## src/rtl/pipe_pkg.sv

```systemverilog
// Shared definitions for the instruction-fetch stage: FSM states and
// fetch constants.
package pipe_pkg;

  typedef enum logic [1:0] {
    FETCH = 2'd0,
    HOLD  = 2'd1,
    DRAIN = 2'd2
  } if_state_t;

  localparam logic [31:0] NOP_INST         = 32'h0000_0000;
  localparam logic [31:0] PC_STEP          = 32'd4;
  localparam logic [31:0] DEFAULT_RESET_PC = 32'h0000_0000;

endpackage

```

## src/rtl/pipe_if_fetch_if.sv

```systemverilog
// Instruction-memory request/ready bus between the fetch stage (master)
// and instruction memory (slave).
interface pipe_if_fetch_if;
  logic        imem_req;
  logic [31:0] imem_addr;
  logic        imem_ready;
  logic [31:0] imem_rdata;

  modport master (
    output imem_req,
    output imem_addr,
    input  imem_ready,
    input  imem_rdata
  );

  modport slave (
    input  imem_req,
    input  imem_addr,
    output imem_ready,
    output imem_rdata
  );
endinterface

```

## src/rtl/pipe_if_fetch.sv

```systemverilog
// Instruction-fetch stage: owns the PC, runs the imem handshake and offers
// pc_plus_4/inst to IF/ID, with stall (wpcir) and redirect/flush support.
module pipe_if_fetch
  import pipe_pkg::*;
#(
  parameter logic [31:0] RESET_PC = DEFAULT_RESET_PC
) (
  input  logic                    clock,
  input  logic                    reset,
  input  logic                    wpcir,
  input  logic                    redirect,
  input  logic [31:0]             redirect_pc,
  pipe_if_fetch_if.master         imem,
  output logic [31:0]             pc,
  output logic [31:0]             pc_plus_4,
  output logic [31:0]             inst,
  output logic                    inst_valid
);

  if_state_t   state_q, state_d;
  logic [31:0] pc_q, pc_d;
  logic [31:0] drain_addr_q, drain_addr_d;
  logic [31:0] inst_buf_q, inst_buf_d;
  logic [31:0] redirect_tgt;
  logic [1:0]  unused_rpc_lo;

  assign redirect_tgt  = {redirect_pc[31:2], 2'b00};
  assign unused_rpc_lo = redirect_pc[1:0];

  always_ff @(posedge clock or posedge reset) begin
    if (reset) begin
      state_q      <= FETCH;
      pc_q         <= RESET_PC;
      drain_addr_q <= 32'h0;
      inst_buf_q   <= NOP_INST;
    end else begin
      state_q      <= state_d;
      pc_q         <= pc_d;
      drain_addr_q <= drain_addr_d;
      inst_buf_q   <= inst_buf_d;
    end
  end

  // Redirect outranks stall and delivery; an unanswered request must be
  // drained so the memory handshake stays stable until its ready.
  always_comb begin
    state_d      = state_q;
    pc_d         = pc_q;
    drain_addr_d = drain_addr_q;
    inst_buf_d   = inst_buf_q;
    if (redirect) begin
      pc_d = redirect_tgt;
      unique case (state_q)
        FETCH: begin
          if (!imem.imem_ready) begin
            drain_addr_d = pc_q;
            state_d      = DRAIN;
          end
        end
        HOLD:    state_d = FETCH;
        DRAIN:   if (imem.imem_ready) state_d = FETCH;
        default: state_d = FETCH;
      endcase
    end else begin
      unique case (state_q)
        FETCH: begin
          if (imem.imem_ready) begin
            if (wpcir) begin
              pc_d = pc_q + PC_STEP;
            end else begin
              inst_buf_d = imem.imem_rdata;
              state_d    = HOLD;
            end
          end
        end
        HOLD: begin
          if (wpcir) begin
            pc_d    = pc_q + PC_STEP;
            state_d = FETCH;
          end
        end
        DRAIN:   if (imem.imem_ready) state_d = FETCH;
        default: state_d = FETCH;
      endcase
    end
  end

  always_comb begin
    imem.imem_req  = (state_q != HOLD);
    imem.imem_addr = (state_q == DRAIN) ? drain_addr_q : pc_q;
    pc             = pc_q;
    pc_plus_4      = pc_q + PC_STEP;
    inst_valid     = 1'b0;
    inst           = NOP_INST;
    unique case (state_q)
      FETCH: begin
        inst_valid = imem.imem_ready && !redirect;
        if (inst_valid) inst = imem.imem_rdata;
      end
      HOLD: begin
        inst_valid = !redirect;
        if (inst_valid) inst = inst_buf_q;
      end
      default: begin
        inst_valid = 1'b0;
        inst       = NOP_INST;
      end
    endcase
  end

endmodule

```

## src/flat_wrapper.sv

```systemverilog
// flat-port wrapper written by rule: the top's interface ports become plain ports
module pipe_if_fetch_flat import pipe_pkg::*;
#(
  parameter logic [31:0] RESET_PC = DEFAULT_RESET_PC
)
  (clock, reset, wpcir, redirect, redirect_pc, pc, pc_plus_4, inst, inst_valid, imem_imem_req, imem_imem_addr, imem_imem_ready, imem_imem_rdata);
  pipe_if_fetch_if imem_i ();
  input  logic clock;
  input  logic reset;
  input  logic wpcir;
  input  logic redirect;
  input  logic [31:0] redirect_pc;
  output logic [31:0] pc;
  output logic [31:0] pc_plus_4;
  output logic [31:0] inst;
  output logic inst_valid;
  output wire logic [$bits(imem_i.imem_req)-1:0] imem_imem_req;
  output wire logic [$bits(imem_i.imem_addr)-1:0] imem_imem_addr;
  input wire logic [$bits(imem_i.imem_ready)-1:0] imem_imem_ready;
  input wire logic [$bits(imem_i.imem_rdata)-1:0] imem_imem_rdata;
  assign imem_imem_req = imem_i.imem_req;
  assign imem_imem_addr = imem_i.imem_addr;
  assign imem_i.imem_ready = imem_imem_ready;
  assign imem_i.imem_rdata = imem_imem_rdata;
  pipe_if_fetch #(.RESET_PC(RESET_PC)) u_core (.clock(clock), .reset(reset), .wpcir(wpcir), .redirect(redirect), .redirect_pc(redirect_pc), .imem(imem_i), .pc(pc), .pc_plus_4(pc_plus_4), .inst(inst), .inst_valid(inst_valid));
endmodule
```

## config.mk

```make
export PLATFORM = ihp-sg13g2
export DESIGN_NAME = pipe_if_fetch_flat
export DESIGN_NICKNAME = d
export VERILOG_FILES = /design/src/rtl/pipe_pkg.sv /design/src/rtl/pipe_if_fetch_if.sv /design/src/rtl/pipe_if_fetch.sv /design/src/flat_wrapper.sv
export SDC_FILE = /design/constraint.sdc
export NUM_CORES = 1
export LEC_CHECK = 0
export ABC_AREA = 1
export ABC_CLOCK_PERIOD_IN_PS = 2600
export BUFFER_PORTS_ARGS = -buffer_cell sg13g2_buf_4
export CORE_ASPECT_RATIO = 0.9
export CORE_MARGIN = 22
export CORE_UTILIZATION = 35
export CTS_CLUSTER_SIZE = 8
export DETAILED_ROUTE_END_ITERATION = 10
export PLACE_DENSITY = 0.6
export SETUP_SLACK_MARGIN = 0.5
export SYNTH_ARGS = -nofsm -noshare
export SYNTH_HDL_FRONTEND = slang
export SYNTH_SLANG_ARGS = --single-unit
```

## constraint.sdc

```tcl
create_clock -name clock -period 2.6 [get_ports clock]
set_input_delay 0.26 -clock clock [delete_from_list [all_inputs] [get_ports clock]]
set_output_delay 0.26 -clock clock [all_outputs]
set_load 0.005 [all_outputs]
```

# Yosys cells after proc, flatten, opt, wreduce, memory -nomap -nowiden
# Cells that the tools add are included.
# op_classes
bitwise_logic	3
n_mux	17
reduce_logical	8
addsub	1
eq_ne	7
# op_table
op	count
$mux 32	6
$pmux 32 s2	2
$add 32x3->32 const B	1
$mux 2	6
$ne 3x3->1 const B	4
$reduce_and 4->1	2
$pmux 2 s3	1
$pmux 2 s2	1
$not 1->1	3
$reduce_and 3->1	1
$reduce_bool 3->1	1
$eq 2x1->1 const B	1
$eq 2x2->1 const B	1
$logic_not 2->1	1
$ne 2x1->1 const B	1
$pmux 1 s2	1
$reduce_and 2->1	1
$logic_and 1x1->1	1
$logic_not 1->1	1
# totals
elab_cells	40
register_bits	98
out_inout_bits	130
inputBits	69

# Logic depth before layout (Yosys ltp)
# Gate-level depths: netlist of run 1.
# logic_depth
ltp_word	5
depth_mapped	13
depth_no_buf	12

# Worst setup path before layout of run 1
# Ideal clock, no wire load.
# synth_timing
path_type	register to output
startpoint	register u_core.pc_q[3] (netlist: u_core.pc[3])
endpoint	output pc_plus_4[29]
path_stages_with_launch	13
n_path_buf	1
slack_ps	584
required_time_ps	2340
t_arrival_ps	1756
path_cell_list	dfrbpq_1 nand2_2 nor3_2 nand4_1 nor3_2 nand3_1 nor3_2 nand3_1 buf_4 nor3_2 nand3_1 nand2_1 and2_1
# synth_between
elab_chain_len	1
# synth_rtl
item	line	source
start, declared	pipe_if_fetch.sv:21	logic [31:0] pc_q, pc_d;
start signal, assigned	pipe_if_fetch.sv:38	pc_q <= pc_d;
$add 32x3->32	pipe_if_fetch.sv:92	pc_plus_4 = pc_q + PC_STEP;
end, declared	flat_wrapper.sv:14	output logic [31:0] pc_plus_4;
# Every way passes these cells.

# Final worst setup path of run 1
# layout_timing
startpoint	register u_core.pc_q[4] (netlist: u_core.pc[4])
endpoint	output pc_plus_4[30]
# Same word-level chain as after synthesis.

==> metrics.txt, run 1 <==
Critical-path top delay cell=dfrbpq_2; largest net degree at the start of global routing=17; starting density of the core=around 36%; top cells by area, synth=dfrbpq_1 50%, o21ai_1 11%, nand2_1 9.5%; layout cell share with drive strength beyond 1=26.1%; Well Taps=0; post-synth top area cell=dfrbpq_1; row count=40; first drt pass iteration count=6; Cell Int Power=3.87 mW; combinational power share=21.4%; clock buffer depth=2; final setup TNS=0 ns; commonest non-fill, non-tap cell in the layout=buf_4; WL final=25700 um; leak pwr=871 nW; clk slew on worst S/H paths=0.03 ns; violated checks=max-fanout violations; worst clock skew=~0.0071 ns; Final Instance Area=13400 sq um; fmax=438 MHz; overall die height=198 um; Min Clock Period, post-route=2.28 ns; Critical Path Max Stage Delay=between 0.2 and 0.25 ns; required time of the critical path=2.34 ns; first-pass GRT wire length=38300 um; peak supply drop=0.00490 V; Clock Latency Late Sink=about 0.30 ns; DR vias/cell=5.71; Slew Limit Fails=0; Horiz. Die Dim=215 um; # Max-Cap Violations=0; most frequent CP cell=nor3_2; Flop pwr share=51.2%; diodes inserted=0; Detailed Route Iter0 Violations=292; DR WL/cell=27.5 um; crit-path max FO=6; outcome=finished, violations left; DP HPWL=between 20000 and 25000 um; H-tree depth=4; Routed Antenna Nets=0; most frequent cells in the layout=184 x buf_4, 117 x nand2_1, 114 x o21ai_1; vias=5343; Area after DPL=12100 sq um; Worst EP arrival=2.02 ns; Sw Share=22.1%; sequential share of the synthesized area=50.2%; core area=25800 sq um; fin nets=1005; register bit total from synthesis=94; Yosys top cell area share=50.2%; Slew HR=89.4%; unrepaired setup endpoints after global routing=true; Port-buffer cells=190; Syn Area/Cell=14.0 sq um; CTS tree=built; GR Overflow Total=0; Clk pwr share=27.4%; max-fanout violation count=1; I/O Pins=a little under 200; final setup margin=between 0.3 and 0.4 ns; final design utilization=52.0%; Clock Sink Count=94; Setup Slack @ Placement=just over 0.09 ns; Hold Path Class=in -> reg; Syn Inst Count=656; Worst-Margin Slew=0.265 ns; Num CTS Buffers=17; Worst setup EP type=output port; initial antenna violation count=0; Remaining DRCs=0; clock root cell=buf_8; area grow syn2layout=46.0%; crit-path cells=inv_2, nor3_2, nand4_1, buf_2, nor3_2, nand3_1, nor3_2, nand3_1, nor3_2, buf_8, nand3_1, nand2_1, and2_1, buf_4; Synth cell types=25; via count of the first global-routing pass=around 5500; GPL Wtd Cong=around 0.59; Ys Warns=1; Die Area=42400 sq um; final cell count without fillers=between 900 and 1000; Total Routing Usage GR=under 10%; final hold violations=0; Critical Path Start Type=flop; fin crit share=87.7%; PwrDens=371 nW/um^2; Cell Area, Synth=9180 sq um; placed cell count=869; net switching power=1.10 mW; Setup Viol. Count Final=0; CP Class=reg -> out
==> path summary, 6_finish.rpt <==
check / from / to / slack (ns) / depth (start not counted)
max: u_core.pc[4]$_DFFE_PP0P_ / pc_plus_4[30] / 0.32 / 14
min: redirect_pc[3] / u_core.pc[3]$_DFFE_PP0P_ / 0.15 / 3
max reg2reg: u_core.pc[4]$_DFFE_PP0P_ / u_core.pc[22]$_DFFE_PP0P_ / 0.37 / 23
min reg2reg: u_core.inst_buf_q[24]$_DFFE_PP0P_ / u_core.inst_buf_q[24]$_DFFE_PP0P_ / 0.29 / 2
max in group asynchronous: reset / u_core.pc[31]$_DFFE_PP0P_ / 1.69 / 4
min in group asynchronous: reset / u_core.pc[6]$_DFFE_PP0P_ / 0.35 / 2
==> per-stage QoR <==
stage | total power [mW] | hold WS [ns]
finish | 4.97 | 0.153
global route | 5.20 | 0.128
CTS | 4.98 | 0.137
detailed placement | 3.60 | 0.282
global placement | 3.58 | 0.278
floorplan | 2.98 | 0.268
==> kinds of logic (layout without fill, tap and decap cells) <==
family | count (synthesis) | after routing | share of synthesized area [%]
buf+inv | 137 | 412 | 9.21
simple gates | 222 | 222 | 19.0
flops | 94 | 94 | 50.2
other cells | 1 | 6 | 0.0791
compound gates | 188 | 188 | 19.3
xor+xnor | 14 | 14 | 2.21
==> worst max-delay path: cells and delay by family (launching register included) <==
family / cells / cell delay, ns
AND/OR/NAND/NOR: 10 / 1.14
buffers and inverters: 4 / 0.38
flip-flops: 1 / 0.21
==> per-layer routing <==
metal   vias up  routed length, um  track usage (%)  share of wire (%)
Metal1     2763                  -                -                  -
Metal2     2467              12600             18.1                 49
Metal3      111              12600             14.3                 49
Metal4        2                547                0                2.1
Metal5        -                  2                0             0.0078
==> synth_stat cells, drive strengths merged <==
cell type  number
nand2         121
nand3          29
nor4            1
buf            48
a221oi          1
xor2            1
and2            6
nor2           48
dfrbpq         94
nand4           1
nand2b          1
a22oi          28
nor2b           5
a21o            3
tielo           1
xnor2          13
nor3           10
o21ai         114
a21oi          42
inv            89
==> power groups by stage <==
stage / combinational, mW / clock [mW] / sequential, mW
after floorplan: 0.451 / 0 / 2.53
after global placement: 1.03 / 0 / 2.55
after detailed placement: 1.04 / 0 / 2.56
after CTS: 1.06 / 1.38 / 2.55
after global routing: 1.19 / 1.44 / 2.57
final: 1.07 / 1.36 / 2.54
==> state kept, by name (all words and copies together) (netlist names) <==
register             cells
u_core.pc               30
u_core.state_q           2
u_core.drain_addr_q     30
u_core.inst_buf_q       32
==> what timing repair did <==
item / CTS / global route
pin swaps: 11 / 13
setup buffers: 30 / 18
gates resized for setup: 9 / 27
hold buffers: 0 / 0
endpoints found under the setup margin: 19 / 23
==> area by class of cell <==
cell class,count,area (sq um)
clock buffer,17,749
clock inverter,2,10.9
fill,1520,12400
inverter,89,504
multi-input combinational,424,3770
sequential,94,4610
tie,6,43.5
timing repair buffer,304,3710
No activity file was read; power rests on OpenSTA's default activity.
==> inputs of run 2 (changes only) <==
--- a/config.mk
+++ b/config.mk
@@ -10,11 +10,11 @@
 export BUFFER_PORTS_ARGS = -buffer_cell sg13g2_buf_4
 export CORE_ASPECT_RATIO = 0.9
 export CORE_MARGIN = 22
-export CORE_UTILIZATION = 35
+export CORE_UTILIZATION = 51
 export CTS_CLUSTER_SIZE = 8
 export DETAILED_ROUTE_END_ITERATION = 10
-export PLACE_DENSITY = 0.6
-export SETUP_SLACK_MARGIN = 0.5
+export PLACE_DENSITY = 0.83
+export SETUP_SLACK_MARGIN = 0.2
 export SYNTH_ARGS = -nofsm -noshare
 export SYNTH_HDL_FRONTEND = slang
 export SYNTH_SLANG_ARGS = --single-unit
==> run 2 against run 1 <==
Against the previous run:
- the run still ends with max-fanout violations unresolved
- setup slack got worse by 0.021 ns
- die area fell by 25%
- non-clock buffer count fell by 21
- critical path type unchanged
- highest routed layer is now Metal4
==> metrics.txt, run 2 (synthesis gave the netlist of run 1 again) <==
Worst EP arrival=2.04 ns (was 2.02 ns); fin crit share=88.5% (was 87.7%); Min Clock Period, post-route=2.30 ns (was 2.28 ns); Worst-Margin Slew=0.378 ns (was 0.265 ns); Seq. cell area=4610 sq um (unchanged); Sw Share=22.1% (about the same); routed wl Metal4=1030 um (was 547 um); fmax=434 MHz (was 438 MHz); CP Class=reg -> out (unchanged); max reg flops=32 (unchanged); WL final=24300 um (was 25700 um); net switching power=1.09 mW (was 1.10 mW); fin nets=984 (was 1005); multi-input logic area=3740 sq um (was 3770 sq um); H-tree depth=4 (unchanged); clock buffer depth=2 (unchanged); Detailed Route Iter0 Violations=256 (was 292); # Max-Cap Violations=0 (unchanged); area grow syn2layout=42.6% (was 46.0%); Critical Path Start Type=flop (unchanged); overall die height=171 um (was 198 um); GR Overflow Total=0 (unchanged); routed wl Metal3=10900 um (was 12600 um); violated checks=max-fanout violations (unchanged); CTS tree=built (unchanged); Clock Sink Count=94 (unchanged); most frequent CP cell=nor3_2 (unchanged); peak supply drop=0.00414 V (was 0.00490 V); Top reg by flops=u_core.inst_buf_q (unchanged); required time of the critical path=2.34 ns (about the same); Hold Path Class=in -> reg (unchanged); worst clock skew=0.00444 ns (was 0.00712 ns); I/O Pins=199 (unchanged); Overall Power=4.95 mW (was 4.97 mW); first-pass GRT wire length=36500 um (was 38300 um); Flop pwr share=51.5% (was 51.2%); GPL Wtd Cong=0.599 (was 0.589); row count=33 (was 40); Horiz. Die Dim=185 um (was 215 um); cts hold-fix bufs=0 (unchanged); crit-path cells=nand2_2, nor3_2, nand4_1, buf_2, nor3_2, nand3_1, nor3_2, nand3_1, nor3_2, buf_1, nand3_1, nand2_1, and2_1, buf_4 (was inv_2, nor3_2, nand4_1, buf_2, nor3_2, nand3_1, nor3_2, nand3_1, nor3_2, buf_8, nand3_1, nand2_1, and2_1, buf_4); leak pwr=399 nW (was 871 nW); Remaining DRCs=0 (unchanged); initial antenna violation count=0 (unchanged); Routed Antenna Nets=0 (unchanged); via count of the first global-routing pass=5271 (was 5536); Critical Path Max Stage Delay=0.20 ns (was 0.21 ns); PwrDens=378 nW/um^2 (was 371 nW/um^2); core area=17600 sq um (was 25800 sq um); clock root cell=buf_8 (unchanged); final hold violations=0 (unchanged); commonest non-fill, non-tap cell in the layout=buf_4 (unchanged); Slew HR=84.9% (was 89.4%); Total Routing Usage GR=10.1% (was 8.01%); DR vias/cell=5.79 (was 5.71); crit-path max FO=6 (unchanged); max-fanout violation count=1 (unchanged); Cell Int Power=3.86 mW (was 3.87 mW); Metal2 Routed Length=12400 um (was 12600 um); vias=5297 (was 5343); Clk pwr share=27.3% (was 27.4%); unrepaired setup endpoints after global routing=true (unchanged); Die Area=31800 sq um (was 42400 sq um); DP HPWL=19600 um (was 20800 um); Slew Limit Fails=0 (unchanged); largest net degree at the start of global routing=17 (unchanged); layout cell share with drive strength beyond 1=24.7% (was 26.1%); outcome=finished, violations left (unchanged); Port-buffer cells=190 (unchanged); most frequent cells in the layout=189 x buf_4, 119 x nand2_1, 114 x o21ai_1 (was 184 x buf_4, 117 x nand2_1, 114 x o21ai_1); diodes inserted=0 (unchanged); DR WL/cell=26.6 um (was 27.5 um); Setup Viol. Count Final=0 (unchanged); final setup TNS=0 ns (unchanged); Worst setup EP type=output port (unchanged); starting density of the core=52.2% (was 35.6%); Layout fillers=771 (was 1520); Num CTS Buffers=17 (unchanged); final design utilization=74.4% (was 52.0%); first drt pass iteration count=4 (was 6); combinational power share=21.2% (was 21.4%); Critical-path top delay cell=dfrbpq_2 (unchanged); clk slew on worst S/H paths=0.03 ns (about the same); Well Taps=0 (unchanged); Clock Latency Late Sink=0.29 ns (was 0.30 ns)
==> run 2: changes by cell type in the layout (fill, tap and decap cells not counted), moves of 2 or more <==
cell and delta:
buf_1 -16, nor2b_1 +2, nor2b_2 -2, and2_2 -2, buf_4 +5, inv_1 +5
nand2_2 -2, nand2_1 +2, and2_1 +2, inv_2 -4, buf_8 -9
==> run 2: metrics by stage <==
stage / worst slack, ns / cells / hold slack, ns / instance area, sq um
floorplan: 0.511 / 661 / 0.268 / 9220
global placement: 0.190 / 868 / 0.277 / 12100
detailed placement: 0.0305 / 868 / 0.283 / 12100
CTS: 0.201 / 901 / 0.150 / 13000
global route: 0.104 / 915 / 0.152 / 13100
finish: 0.298 / 915 / 0.161 / 13100
==> run 2: path summary, 6_finish.rpt <==
check / from / endpoint / slack [ns] / cells past startpoint
worst max-delay path: u_core.pc[2]$_DFFE_PP0P_ / pc_plus_4[28] / 0.30 / 14
min in group asynchronous: reset / u_core.pc[9]$_DFFE_PP0P_ / 0.27 / 2
worst max register to register: u_core.pc[2]$_DFFE_PP0P_ / u_core.pc[26]$_DFFE_PP0P_ / 0.69 / 15
worst min register to register: u_core.inst_buf_q[28]$_DFFE_PP0P_ / u_core.inst_buf_q[28]$_DFFE_PP0P_ / 0.29 / 2
worst min-delay path: imem_imem_rdata[14] / u_core.inst_buf_q[14]$_DFFE_PP0P_ / 0.16 / 3
max in group asynchronous: reset / u_core.inst_buf_q[23]$_DFFE_PP0P_ / 1.57 / 5
==> run 2: layout make-up <==
class,instances,share of cell area [%]
sequential,94,35.2
multi-input combinational,424,28.6
timing repair buffer,283,26.3
clock buffer,17,5.72
inverter,89,3.76
tie,6,0.333
clock inverter,2,0.0831
==> run 2: worst max-delay path: cells and delay by family, from the launching register on <==
kind / cells / cell delay [ns]
simple gates: 11 / 1.22
flops: 1 / 0.20
buf+inv: 3 / 0.32
==> run 2: power by group through the flow <==
stage | clock, mW | sequential [mW] | combinational [mW]
floorplan | 0 | 2.53 | 0.451
finish | 1.35 | 2.55 | 1.05
global route | 1.41 | 2.58 | 1.16
CTS | 1.36 | 2.55 | 1.05
detailed placement | 0 | 2.56 | 1.03
global placement | 0 | 2.54 | 1.00
==> run 2: metal layers <==
layer / track usage [%] / part of all wire, % / vias to the layer above
Metal5: 0 / 0 / -
Metal3: 16.2 / 45 / 151
Metal4: 0.260 / 4.2 / 0
Metal1: - / - / 2717
Metal2: 25.2 / 51 / 2429
==> run 2: what timing repair did <==
action,4_1_cts,5_1_grt
endpoints found under the hold margin,0,0
setup buffers,14,14
pin swaps,10,11
gates resized for setup,1,8
endpoints found under the setup margin,12,9
==> inputs of run 3 (changes only) <==
--- a/config.mk
+++ b/config.mk
@@ -5,12 +5,12 @@
 export SDC_FILE = /design/constraint.sdc
 export NUM_CORES = 1
 export LEC_CHECK = 0
-export ABC_AREA = 1
 export ABC_CLOCK_PERIOD_IN_PS = 2600
 export BUFFER_PORTS_ARGS = -buffer_cell sg13g2_buf_4
+export CAP_MARGIN = 20
 export CORE_ASPECT_RATIO = 0.9
 export CORE_MARGIN = 22
-export CORE_UTILIZATION = 51
+export CORE_UTILIZATION = 52
 export CTS_CLUSTER_SIZE = 8
 export DETAILED_ROUTE_END_ITERATION = 10
 export PLACE_DENSITY = 0.83
==> run 3 against run 2 <==
Against the previous run:
- the run still ends with max-fanout violations unresolved
- sequential share of layout area is 0.41 points lower
- core utilization shrank 3.4 points
- power down 9.5%
- routed wire length fell by 6.4%
- worst hold slack got worse by 0.061 ns
- synthesized cell count shrank 16%
- critical path depth is 6 lower
- final area up 1.1%
- largest cell class unchanged
==> metrics.txt, run 3 <==
Critical Path Start Type=flop (unchanged); final design utilization=71.0% (was 74.4%); Routed Antenna Nets=0 (unchanged); DR vias/cell=5.83 (was 5.79); Setup Slack @ Placement=0.678 ns (was 0.0305 ns); clock buffer depth=2 (unchanged); overall die height=175 um (was 171 um); starting density of the core=53.1% (was 52.2%); min-delay src=wpcir (was imem_imem_rdata[14]); Setup Viol. Count Final=0 (unchanged); commonest non-fill, non-tap cell in the layout=buf_4 (unchanged); leak pwr=459 nW (was 399 nW); final setup margin=0.533 ns (was 0.298 ns); Metal2 Routed Length=11900 um (was 12400 um); max-fanout violation count=1 (unchanged); Syn Area/Cell=17.9 sq um (was 14.0 sq um); WL final=22800 um (was 24300 um); cts hold-fix bufs=0 (unchanged); sequential share of the synthesized area=46.6% (was 50.2%); clk slew on worst S/H paths=0.03 ns (about the same); setup bufs post-CTS=0 (was 14); first drt pass iteration count=4 (unchanged); violated checks=max-fanout violations (unchanged); crit path launch=u_core.pc[3]$_DFFE_PP0P_ (was u_core.pc[2]$_DFFE_PP0P_); Synth cell types=27 (was 25); Yosys top cell area share=46.6% (was 50.2%); top cells by count, synth=94 x dfrbpq_1, 83 x mux2_1, 54 x nand2_1, 44 x buf_1, 41 x xnor2_1 (was 120 x nand2_1, 114 x o21ai_1, 94 x dfrbpq_1, 86 x inv_1); worst clock skew=0.00651 ns (was 0.00444 ns); post-CTS sizing=0 (was 1); ys flop type=dfrbpq_1 (unchanged); Syn Inst Count=553 (was 656); Remaining DRCs=0 (unchanged); unrepaired setup endpoints after global routing=false (was true); H-tree depth=4 (unchanged); fin crit share=79.5% (was 88.5%); Slew HR=83.7% (was 84.9%); diodes inserted=0 (unchanged); DR WL/cell=30.0 um (was 26.6 um); Num CTS Buffers=17 (unchanged); top cells by area, synth=dfrbpq_1 47%, mux2_1 15%, xnor2_1 6.0% (was dfrbpq_1 50%, o21ai_1 11%, nand2_1 9.5%); PwrDens=338 nW/um^2 (was 378 nW/um^2); GR Overflow Total=0 (unchanged); r2r startpoint=u_core.state_q[1]$_DFFE_PP0P_ (was u_core.pc[2]$_DFFE_PP0P_); routed wl Metal4=259 um (was 1030 um); most frequent cells in the layout=191 x buf_4, 94 x dfrbpq_1, 83 x mux2_1 (was 189 x buf_4, 119 x nand2_1, 114 x o21ai_1); Ys Warns=1 (unchanged); row count=34 (was 33); post-synth top area cell=dfrbpq_1 (unchanged); fmax=484 MHz (was 434 MHz); Worst EP arrival=1.81 ns (was 2.04 ns); Overall Power=4.48 mW (was 4.95 mW); GPL Wtd Cong=0.601 (was 0.599); vias=4427 (was 5297); max reg flops=32 (unchanged); largest net degree at the start of global routing=17 (unchanged); Hold Slack=0.100 ns (was 0.161 ns); layout cell share with drive strength beyond 1=29.1% (was 24.7%); clock root cell=buf_8 (unchanged); Clock Latency Late Sink=0.29 ns (about the same); Port-buffer cells=190 (unchanged); Top Layer Used=Metal4 (unchanged); Critical Path Max Stage Delay=0.31 ns (was 0.20 ns); CP Class=reg -> out (unchanged); Hold Path Class=in -> reg (unchanged); fin nets=829 (was 984); register bit total from synthesis=94 (unchanged); Horiz. Die Dim=189 um (was 185 um); final setup TNS=0 ns (unchanged); area grow syn2layout=33.8% (was 42.6%); core area=18600 sq um (was 17600 sq um); I/O Pins=199 (unchanged); final hold violations=0 (unchanged); initial antenna violation count=0 (unchanged); Cell Area, Synth=9890 sq um (was 9180 sq um); Min Clock Period, post-route=2.07 ns (was 2.30 ns); most common cell in the netlist=dfrbpq_1 (was nand2_1); Top reg by flops=u_core.inst_buf_q (unchanged); # Max-Cap Violations=0 (unchanged); Critical-path top delay cell=and4_1 (was dfrbpq_2); via count of the first global-routing pass=4811 (was 5271); Detailed Route Iter0 Violations=208 (was 256); first-pass GRT wire length=35100 um (was 36500 um); crit-path max FO=8 (was 6); Top delay family on crit path=simple AND/OR/NAND/NOR gates (unchanged); outcome=finished, violations left (unchanged); Worst-Margin Slew=0.409 ns (was 0.378 ns); peak supply drop=0.00347 V (was 0.00414 V); Total Routing Usage GR=9.35% (was 10.1%); Clock Sink Count=94 (unchanged); required time of the critical path=2.34 ns (about the same); Worst setup EP type=output port (unchanged); Well Taps=0 (unchanged); Slew Limit Fails=0 (unchanged); CTS tree=built (unchanged); Die Area=33100 sq um (was 31800 sq um); routed wl Metal3=10700 um (was 10900 um); DP HPWL=18400 um (was 19600 um); crit-path cells=and4_1, nand4_1, buf_4, buf_1, nor2_1, nand4_1, xnor2_1, buf_4 (was nand2_2, nor3_2, nand4_1, buf_2, nor3_2, nand3_1, nor3_2, nand3_1, nor3_2, buf_1, nand3_1, nand2_1, and2_1, buf_4); crit path buf inv count=3 (unchanged)
==> run 3: cell count changes after synthesis, moves of 13 or more <==
cell     before  now
xor2_1        1   18
a21oi_1      42    0
xnor2_1      13   41
nor2_1       47   14
buf_2         0   13
o21ai_1     114   39
nand2_1     120   54
nand3_1      29   14
inv_1        86   39
mux2_1        0   83
==> run 3: final cells by class <==
class                   count  area, sq um
fillers                   807         5400
inverters                  39          212
flip-flops and latches     94         4600
multi-input cells         351         4400
clock inverters             2         10.9
clock buffers              17          749
tie cells                   6         43.5
repair buffers            251         3210
==> run 3: cells by family (layout without fill, tap and decap cells) <==
| group | count (synthesis) | count (layout) | synth area share (%) |
|---|---|---|---|
| flops | 94 | 94 | 46.6 |
| buf+inv | 107 | 309 | 8.83 |
| simple gates | 138 | 138 | 13.5 |
| compound gates | 71 | 71 | 7.09 |
| mux | 83 | 83 | 15.2 |
| xor+xnor | 59 | 59 | 8.66 |
| other cells | 1 | 6 | 0.0734 |
==> run 3: through the flow <==
step           std cells  instance area, sq um
6_report             760                 13200
3_5_place_dp         739                 12500
2_1_floorplan        558                  9920
5_1_grt              760                 13200
3_3_place_gp         739                 12500
4_1_cts              758                 13200
==> run 3: path summary, 6_finish.rpt <==
| path | endpoint | slack, ns | depth (start not counted) |
|---|---|---|---|
| worst min register to register | u_core.drain_addr_q[22]$_DFFE_PP0P_ | 0.29 | 2 |
| worst max register to register | u_core.inst_buf_q[13]$_DFFE_PP0P_ | 0.84 | 6 |
| max in group asynchronous | u_core.drain_addr_q[13]$_DFFE_PP0P_ | 1.59 | 5 |
| min in group asynchronous | u_core.inst_buf_q[22]$_DFFE_PP0P_ | 0.27 | 2 |
| worst max-delay path | pc_plus_4[31] | 0.53 | 8 |
| worst min-delay path | u_core.state_q[0]$_DFFE_PP0P_ | 0.1 | 2 |
==> run 3: metal layers <==
metal   track usage, %  up-vias
Metal5               0        -
Metal1               -     2335
Metal2            22.9     2044
Metal3            15.3       48
Metal4               0        0
==> run 3: where the power goes <==
part           internal, mW  switching (mW)
clock                 0.922           0.430
sequential             2.30           0.134
combinational         0.436           0.257
